$ cat src/rtl/pipeline_latch_bank.sv
// rtl/pipeline_latch_bank.sv - FD/DE/EM/MW inter-stage registers with halt, drain and debug counters
module pipeline_latch_bank #(
    parameter int FD_W  = 64,
    parameter int DE_W  = 128,
    parameter int EM_W  = 128,
    parameter int MW_W  = 96,
    parameter int CNT_W = 16
) (
    input  logic             clk_i,
    input  logic             rst_i,
    input  logic             fd_en_i,
    input  logic             de_en_i,
    input  logic             em_en_i,
    input  logic             mw_en_i,
    input  logic             fd_flush_i,
    input  logic             de_flush_i,
    input  logic             em_flush_i,
    input  logic             mw_flush_i,
    input  logic [FD_W-1:0]  fd_d_i,
    input  logic             fd_vld_in_i,
    input  logic [DE_W-1:0]  de_d_i,
    input  logic [EM_W-1:0]  em_d_i,
    input  logic [MW_W-1:0]  mw_d_i,
    input  logic             halt_dec_i,
    output logic [FD_W-1:0]  fd_q_o,
    output logic [DE_W-1:0]  de_q_o,
    output logic [EM_W-1:0]  em_q_o,
    output logic [MW_W-1:0]  mw_q_o,
    output logic             fd_vld_o,
    output logic             de_vld_o,
    output logic             em_vld_o,
    output logic             mw_vld_o,
    output logic             halt_out_o,
    output logic             drained_o,
    output logic [CNT_W-1:0] stall_cnt_o,
    output logic [CNT_W-1:0] flush_cnt_o
);

    logic [FD_W-1:0]  fd_q_q, fd_q_d;
    logic [DE_W-1:0]  de_q_q, de_q_d;
    logic [EM_W-1:0]  em_q_q, em_q_d;
    logic [MW_W-1:0]  mw_q_q, mw_q_d;
    logic             fd_vld_q, fd_vld_d, de_vld_q, de_vld_d;
    logic             em_vld_q, em_vld_d, mw_vld_q, mw_vld_d;
    logic             de_h_q, de_h_d, em_h_q, em_h_d, mw_h_q, mw_h_d;
    logic             halt_q, halt_d;
    logic [CNT_W-1:0] stall_cnt_q, stall_cnt_d, flush_cnt_q, flush_cnt_d;
    logic             stall_evt, flush_evt;

    // A retired HALT freezes every load; flushes still apply.
    always_comb begin
        fd_q_d   = fd_q_q;   fd_vld_d = fd_vld_q;
        de_q_d   = de_q_q;   de_vld_d = de_vld_q;  de_h_d = de_h_q;
        em_q_d   = em_q_q;   em_vld_d = em_vld_q;  em_h_d = em_h_q;
        mw_q_d   = mw_q_q;   mw_vld_d = mw_vld_q;  mw_h_d = mw_h_q;

        if (fd_flush_i) begin
            fd_q_d = '0; fd_vld_d = 1'b0;
        end else if (fd_en_i && !halt_q) begin
            fd_q_d = fd_d_i; fd_vld_d = fd_vld_in_i;
        end

        if (de_flush_i) begin
            de_q_d = '0; de_vld_d = 1'b0; de_h_d = 1'b0;
        end else if (de_en_i && !halt_q) begin
            de_q_d = de_d_i; de_vld_d = fd_vld_q; de_h_d = halt_dec_i & fd_vld_q;
        end

        if (em_flush_i) begin
            em_q_d = '0; em_vld_d = 1'b0; em_h_d = 1'b0;
        end else if (em_en_i && !halt_q) begin
            em_q_d = em_d_i; em_vld_d = de_vld_q; em_h_d = de_h_q;
        end

        if (mw_flush_i) begin
            mw_q_d = '0; mw_vld_d = 1'b0; mw_h_d = 1'b0;
        end else if (mw_en_i && !halt_q) begin
            mw_q_d = mw_d_i; mw_vld_d = em_vld_q; mw_h_d = em_h_q;
        end
    end

    assign halt_d    = halt_q | (mw_h_q & mw_vld_q);
    assign stall_evt = !halt_q && ((!fd_en_i && !fd_flush_i) || (!de_en_i && !de_flush_i));
    assign flush_evt = !halt_q && (fd_flush_i || de_flush_i);

    // Both counters saturate at all-ones instead of wrapping.
    assign stall_cnt_d = (stall_evt && !(&stall_cnt_q)) ? stall_cnt_q + CNT_W'(1) : stall_cnt_q;
    assign flush_cnt_d = (flush_evt && !(&flush_cnt_q)) ? flush_cnt_q + CNT_W'(1) : flush_cnt_q;

    always_ff @(posedge clk_i) begin
        if (rst_i) begin
            fd_q_q <= '0; de_q_q <= '0; em_q_q <= '0; mw_q_q <= '0;
            fd_vld_q <= 1'b0; de_vld_q <= 1'b0; em_vld_q <= 1'b0; mw_vld_q <= 1'b0;
            de_h_q <= 1'b0; em_h_q <= 1'b0; mw_h_q <= 1'b0;
            halt_q <= 1'b0;
            stall_cnt_q <= '0; flush_cnt_q <= '0;
        end else begin
            fd_q_q <= fd_q_d; de_q_q <= de_q_d; em_q_q <= em_q_d; mw_q_q <= mw_q_d;
            fd_vld_q <= fd_vld_d; de_vld_q <= de_vld_d;
            em_vld_q <= em_vld_d; mw_vld_q <= mw_vld_d;
            de_h_q <= de_h_d; em_h_q <= em_h_d; mw_h_q <= mw_h_d;
            halt_q <= halt_d;
            stall_cnt_q <= stall_cnt_d; flush_cnt_q <= flush_cnt_d;
        end
    end

    assign fd_q_o      = fd_q_q;
    assign de_q_o      = de_q_q;
    assign em_q_o      = em_q_q;
    assign mw_q_o      = mw_q_q;
    assign fd_vld_o    = fd_vld_q;
    assign de_vld_o    = de_vld_q;
    assign em_vld_o    = em_vld_q;
    assign mw_vld_o    = mw_vld_q;
    assign halt_out_o  = halt_q;
    assign drained_o   = !(fd_vld_q || de_vld_q || em_vld_q || mw_vld_q);
    assign stall_cnt_o = stall_cnt_q;
    assign flush_cnt_o = flush_cnt_q;

endmodule

$ cat config.mk
export PLATFORM = ihp-sg13g2
export DESIGN_NAME = pipeline_latch_bank
export DESIGN_NICKNAME = d
export VERILOG_FILES = /design/src/rtl/pipeline_latch_bank.sv
export SDC_FILE = /design/constraint.sdc
export NUM_CORES = 1
export LEC_CHECK = 0
export BUFFER_PORTS_ARGS = -buffer_cell sg13g2_buf_4
export CORE_MARGIN = 20
export CORE_UTILIZATION = 44
export CTS_CLUSTER_SIZE = 8
export DETAILED_ROUTE_END_ITERATION = 12
export PLACE_DENSITY = 0.74
export SYNTH_ARGS = -nofsm -noshare
export SYNTH_HDL_FRONTEND = slang
export SYNTH_SLANG_ARGS = --single-unit
$ cat constraint.sdc
create_clock -name clk_i -period 1.25 [get_ports clk_i]
set_clock_uncertainty 0.1 [all_clocks]
set_input_delay 0.0625 -clock clk_i [delete_from_list [all_inputs] [get_ports clk_i]]
set_output_delay 0.0625 -clock clk_i [all_outputs]
set_load 0.01 [all_outputs]
# == Word-level counts from Yosys, hierarchy flattened ==
# Index checks and enable logic that the tools add are counted.
# Widths: inputs -> output; s select.
# totals
ff_bits,456
inputBits,428
out_inout_bits,454
word_cells,48
# op_classes
n_addsub,2
bitwise_logic,3
reduce_logical,29
# ops
operator,count
$add 16x1->16 const B,2
$reduce_and 16->1,2
$logic_and 1x1->1,10
$logic_not 1->1,8
$reduce_or 2->1,4
$logic_or 1x1->1,5
$and 1x1->1,2
$or 1x1->1,1

# == Longest topological paths before layout ==
# Gate-level depths: netlist of run 1.
# logic_depth
ltp_word,5
ltp_mapped,8
depth_no_buf,5

# == Least setup slack after synthesis of run 1 ==
# OpenSTA, ideal clock, no wires.
# synth_timing
path_type,register to register
from,reg stall_cnt_q[2] (netlist: stall_cnt_o[2])
to,reg stall_cnt_q[12] (netlist: stall_cnt_o[12])
setup_time_ns,0.122
t_arrival_ns,1.129
required_ns,1.028
slack_ns,-0.101
path_stages_with_launch,8
path_buffers,2
synth_period_minus_slack_ns,1.351
cell_sequence,dfrbpq_1 -> buf_8 -> nand4_1 -> nor2_2 -> and4_1 -> buf_8 -> and3_2 -> mux2_1
# synth_between
elab_chain_cells,3
elab_cells_between_ends,4
classes_between,1 x add/sub; 3 x reduce/logical
# synth_lines
element,line_no,text
start: declaration,47,"logic [CNT_W-1:0] stall_cnt_q, stall_cnt_d, flush_cnt_q, flush_cnt_d;"
start signal: assignment,103,stall_cnt_q <= stall_cnt_d; flush_cnt_q <= flush_cnt_d;
"parallel branches: the longest is 3 deep, another holds $add 16x1->16",--,
# Several ways; the timed one is not identified.
# A chain may end at the register's enable or synchronous reset.

# == Worst setup path in the final report of run 1 ==
# layout_timing
from,in rst_i
to,reg em_q_q[89] (netlist: em_q_o[89])
# layout_between
elab_chain_cells,1
# layout_lines
element,line_no,text
start: declaration,10,"input logic rst_i,"
$reduce_or 2->1 (no source line),--,
end signal: assignment,98,fd_q_q <= fd_q_d; de_q_q <= de_q_d; em_q_q <= em_q_d; mw_q_q <= mw_q_d;
end: declaration,41,"logic [EM_W-1:0] em_q_q, em_q_d;"
# No other way between the ends.

==> impl_metrics.yaml, run 1 <==
synth:
  ys_seq_area_share_pct: 63.68
  synth_top_area_share_pct: 63.68
  synth_most_common_cell: "nand2_1"
  syn_avg_cell_area_um2: 17.23
  ys_warn_count: 1
  synth.area.top_cells: "dfrbpq_1 (64%), nand2_1 (18%), a21oi_1 (11%)"
  synth-seq-cells: 456
  synthTopCellsByCount: "nand2_1 (853), dfrbpq_1 (456), a21oi_1 (440), buf_1 (119), buf_2 (35)"
  synthesis.area_mm2: 0.03508
  yosys.area.top_type: "dfrbpq_1"
  ys.flop_type: "dfrbpq_1"
  synth_cell_type_count: 33
  syn_inst: 2036
sta:
  slew_violations: 0
  maxSlewHeadroom_pct: 90.41
  fmaxAchievable_mhz: 799.5
  setup_viol: 1
  drv_fanout: 1
  worstMarginPinSlew_ps: 240.6
  fin_crit_ps: 1251
  timing.hold.ws_ps: 71.25
  hold_viol: 0
  fin_ws_ps: -0.8235
  period_share_pct: 100.1
  rsz0062_at_grt: "yes"
grt:
  grt_max_degree: 17
  grt_pass1_wl_um: 206500
  antenna_found_initial: 1
  grt_pass1_vias: 22980
  gr-total-overflow: 0
  grt_use_total_pct: 18.10
routing:
  drc: 0
  first_pass_iters: 7
  wirelength_um: 150100
  num_vias: 23750
  wl_per_cell_um: 37.33
  postRouteAntennaNets: 0
  viasPerCell: 5.905
  drt_iter0_markers: 2151
pwr:
  power_leakage_nw: 1622
  ir_drop_v: 0.01257
  p_per_area_mw_per_mm2: 605.5
placement:
  hpwl_um: 101800
  numPortBuffers: 881
  gp_congestion: 0.6613
  dpl_worst_slack_ps: -2.069
worst_setup_path:
  critPathMaxFanout: 8
  critPathLaunchType: "input pin"
  cp.required_ps: 1320
  end_kind: "flip-flop"
  crit_arrival_ps: 1320
  worstSetupStartpoint: "rst_i"
  critPathKind: "input pin to flip-flop"
  r2r-start: "halt_out_o"
floorplan:
  taps: 0
  die_w_um: 322.4
  ioPinCount: 882
  floorplan.rows: 73
  core_mm2: 0.07775
  initial_core_util_pct: 45.12
  die_h_um: 322.4
  die_area_mm2: 0.1039
cts:
  root_buffer: "buf_16"
  clkSinkCount: 456
  path_clk_slew_ps: 30
  cts_buffers: 74
  cts_tree: "done"
  clockBufferDepth: 3
  htreeDepth: 4
  clk_latency_ps: 320
job:
  timing.max_cap.violations: 0
min_path:
  min-delay-start: "em_flush_i"
  hold_path_class: "input pin to flip-flop"
status:
  status: "finished with violations"
  violations: "max-fanout violations, negative setup slack"
final_layout:
  area_growth_pct: 81.72
  drive_above_1_share_pct: 27.70
  diodes: 0
  layout.nets: 4445
==> kinds of logic after synthesis <==
kind of cell / after synthesis / synth area share (%)
flops: 456 / 63.68
buf+inv: 166 / 3.708
xor+xnor: 9 / 0.3724
other cells: 1 / 0.02069
mux: 2 / 0.1034
simple gates: 953 / 20.46
compound gates: 449 / 11.66
==> metrics by stage <==
step | instances | utilization [%] | setup TNS (ps) | total power, mW | area (um^2)
CTS | 4015 | 81.66 | 0 | 38.08 | 63490
global route | 4022 | 81.99 | -130.5 | 39.26 | 63750
detailed placement | 3508 | 68.01 | -2.069 | 23.27 | 52880
global placement | 3508 | 68.01 | 0 | 23.21 | 52880
floorplan | 2491 | - | -53.93 | 21.41 | 38390
finish | 4022 | 81.99 | -0.8235 | 38.60 | 63750
==> worst paths after layout <==
path,end,slack (ps),cells past startpoint
setup / recovery,em_q_o[89],-0.8,7
hold / removal,em_vld_o,70,4
setup reg to reg,em_q_o[98],10,7
hold reg to reg,de_q_o[6],200,2
==> report_power, final <==
group	switching, mW	internal (mW)
registers	0.195	20.3
logic	1.74	2.15
clock network	4.82	9.41
total	6.76	31.8
==> placed cells by master (no fill, tap or decap), types with 8 or more instances in the layout <==
master	instances
buf_4	898
nand4_1	9
tiehi	456
buf_16	81
nor2b_1	9
dfrbpq_1	452
nand2_1	850
a21oi_2	12
inv_1	8
dlygate4sd3_1	423
buf_8	43
nor2_1	22
nor3_1	12
buf_1	187
a21oi_1	429
buf_2	57
==> sequential cells by signal (all words and copies together) (netlist names) <==
register and count:
em_q_o 128, halt_out_o 1, em_vld_o 1, mw_h_q 1, mw_vld_o 1, stall_cnt_o 16
de_q_o 128, mw_q_o 96, fd_vld_o 1, flush_cnt_o 16, em_h_q 1, fd_q_o 64
de_vld_o 1, de_h_q 1
==> layout make-up <==
cell class                 count  area [um^2]
clock buffer                  81         3674
fill                        2460        14000
inverter                       8        43.55
multi-input combinational   1413        11540
sequential                   456        22350
tie                          456         3309
timing repair buffer        1608        22830
==> worst max-delay path: stages <==
cell and delay (ps):
dlygate4sd3_1 360, buf_4 90, or2_1 170, buf_8 110, buf_2 130, buf_1 210, a21oi_1 170
==> metal layers <==
metal | vias up | routed length (um) | GRT usage, %
Metal5 | - | 1216 | 0.1952
Metal4 | 79 | 13920 | 2.750
Metal3 | 1640 | 63100 | 26.73
Metal2 | 11510 | 71900 | 44.84
Metal1 | 10520 | - | -
==> timing repair <==
| item | in CTS | in global routing |
|---|---|---|
| pin swaps | 1 | 9 |
| setup endpoints to repair | 3 | 235 |
| hold endpoints to repair | 449 | 0 |
| hold buffers | 423 | 0 |
| setup buffers | 3 | 7 |
| resized for setup | 1 | 57 |
Note: power is estimated with default switching activity, not from simulation.
==> run 2: changes to the inputs <==
CORE_UTILIZATION = 30   (was 44)
GPL_ROUTABILITY_DRIVEN = 0   (was default)
PLACE_DENSITY = 0.52   (was 0.74)
==> run 2 against run 1 <==
Compared with the run above:
- the flow still finishes with violations (max-fanout violations, negative setup slack)
- first-iteration DRC count decreased by 58%
- register-to-register slack hardly changed
- hold slack improved by 110 ps
- sequential share of layout area barely moved
- clock power is essentially flat
- design area is essentially flat
- maximum frequency about the same
- sequential power is essentially flat
- wire length shrank 16%
- critical endpoint is now flush_cnt_o[11]
- via count decreased by 15%
- cell count rose by 0.15%
- power fell by 0.99%
==> impl_metrics.yaml, run 2 (synthesis gave the netlist of run 1 again) <==
pwr:
  intPower_mw: 31.83
  clkPwrFrac_pct: 36.9
  p_comb_share_pct: 9.6
  power_leakage_nw: 3820
  ir_drop_v: 0.02371
  pwr-share-seq_pct: 53.5
  sw_frac_of_total_pct: 16.70
  netSwitchingPower_mw: 6.384
  p_per_area_mw_per_mm2: 599.7
final_layout:
  seq_area_mm2: 0.02235
  diodes: 0
  layout_common_cells: "buf_4 (894), nand2_1 (853), tiehi (456)"
  drive_above_1_share_pct: 27.73
  layout.nets: 4451
  nFillCells: 6076
  final_cells: 4028
  area_growth_pct: 81.68
  multi_input_area_mm2: 0.01150
  mostFrequentLayoutCell: "buf_4"
cts:
  clk_latency_ps: 330
  cts_buffers: 74
  clockBufferDepth: 3
  path_clk_slew_ps: 30
  root_buffer: "buf_16"
  htreeDepth: 4
  cts_tree: "done"
  clkSinkCount: 456
grt:
  gr-total-overflow: 0
  grt_pass1_wl_um: 180100
  antenna_found_initial: 1
  grt_use_total_pct: 11.09
  grt_max_degree: 17
  grt_pass1_vias: 21550
worst_setup_path:
  critical_path.max_stage_delay_ps: 230
  critPathLaunchType: "flip-flop"
  critPathKind: "flip-flop to flip-flop"
  critPathTopFamily: "simple AND/OR/NAND/NOR gates"
  crit_arrival_ps: 1360
  cpMaxStageDelayCell: "or4_1"
  end_kind: "flip-flop"
  crit_chain: "nand4_1 > buf_2 > or4_1 > or3_1 > mux2_1 > and2_1"
  path_buf_inv: 1
  cp.required_ps: 1360
  critPathMaxFanout: 4
floorplan:
  die_h_um: 382.0
  floorplan.rows: 89
  ioPinCount: 882
  taps: 0
  initial_core_util_pct: 30.51
  die_w_um: 382.0
  core_mm2: 0.1150
  die_area_mm2: 0.1459
routing:
  viasPerCell: 4.987
  postRouteAntennaNets: 0
  dr_wl_metal4_um: 2303
  first_pass_iters: 4
  wirelength_um: 126800
  drc: 0
  wl_metal3_um: 63280
  num_vias: 20090
  wl_per_cell_um: 31.48
  drt_iter0_markers: 906
  drt-metal2-wl_um: 61180
job:
  timing.max_cap.violations: 0
sta:
  timing.hold.ws_ps: 179.3
  worstMarginPinSlew_ps: 248.4
  fin_ws_ps: -0.2998
  drv_fanout: 1
  period_share_pct: 100.0
  setup_viol: 1
  hold_viol: 0
  fmaxAchievable_mhz: 799.8
  slew_violations: 0
  maxSlewHeadroom_pct: 90.09
  rsz0062_at_grt: "yes"
  fin_crit_ps: 1250
min_path:
  hold_path_class: "input pin to flip-flop"
status:
  violations: "max-fanout violations, negative setup slack"
  status: "finished with violations"
placement:
  placed_cells: 3513
  hpwl_um: 104700
  numPortBuffers: 881
## run 2: cell types whose count changed in the layout (fill, tap and decap cells not counted), moves of 3 or more
cell	delta
buf_1	-11
buf_2	+21
dlygate4sd3_1	+4
nand2_2	-3
buf_8	-4
a21oi_1	+11
a21oi_2	-11
buf_4	-4
nand2_1	+3
## run 2: power by group through the flow
stage / combinational, mW / sequential, mW / clock [mW]
after floorplan: 0.774 / 20.6 / 0
after global placement: 2.69 / 20.6 / 0
after detailed placement: 2.70 / 20.6 / 0
after CTS: 3.62 / 20.4 / 14.3
after global routing: 3.94 / 20.5 / 14.9
final: 3.67 / 20.4 / 14.1
## run 2: timing repair
action                                  CTS  global route
pin swaps                                 0            11
resized for setup                         2            42
hold endpoints to repair                429             1
hold buffers                            426             1
cloned                                    0             0
endpoints found under the setup margin    2           221
setup buffers                             0             7
## run 2: through the flow
step | area [um^2] | setup TNS (ps) | power (mW) | utilization, % | setup WS, ps
floorplan | 38390 | -53.93 | 21.41 | - | -41.09
global placement | 52870 | -57.51 | 23.27 | 45.98 | -36.40
detailed placement | 52880 | -13.41 | 23.29 | 45.99 | -8.019
CTS | 63520 | 0 | 38.36 | 55.25 | 1.698
global route | 63730 | -116.1 | 39.27 | 55.43 | -24.67
finish | 63730 | -0.2998 | 38.22 | 55.43 | -0.2998
## run 2: path summary, 6_finish.rpt
path	startpoint	end	slack, ps	cells past startpoint
max	flush_cnt_o[4]	flush_cnt_o[11]	-0.3	6
min	mw_d_i[29]	mw_q_o[29]	180	4
max reg2reg	flush_cnt_o[4]	flush_cnt_o[11]	-0.3	6
min reg2reg	de_q_o[109]	de_q_o[109]	190	2
## run 2: tightest hold or removal path, stage by stage
cell and delay, ps:
dlygate4sd3_1 360, buf_4 70, nand2_1 30, a21oi_1 50
## run 2: per-layer routing
metal   share of wire [%]  GRT usage [%]  vias to the layer above
Metal5              0.017              0                        -
Metal3                 50          19.96                      253
Metal1                  -              -                    10520
Metal4                1.8         0.3144                        4
Metal2                 48          24.47                     9310
## run 2: cell type report
class / count / area share (%)
inverter: 8 / 0.06833
multi-input combinational: 1413 / 18.05
clock buffer: 81 / 5.765
timing repair buffer: 1614 / 35.86
tie: 456 / 5.193
sequential: 456 / 35.07
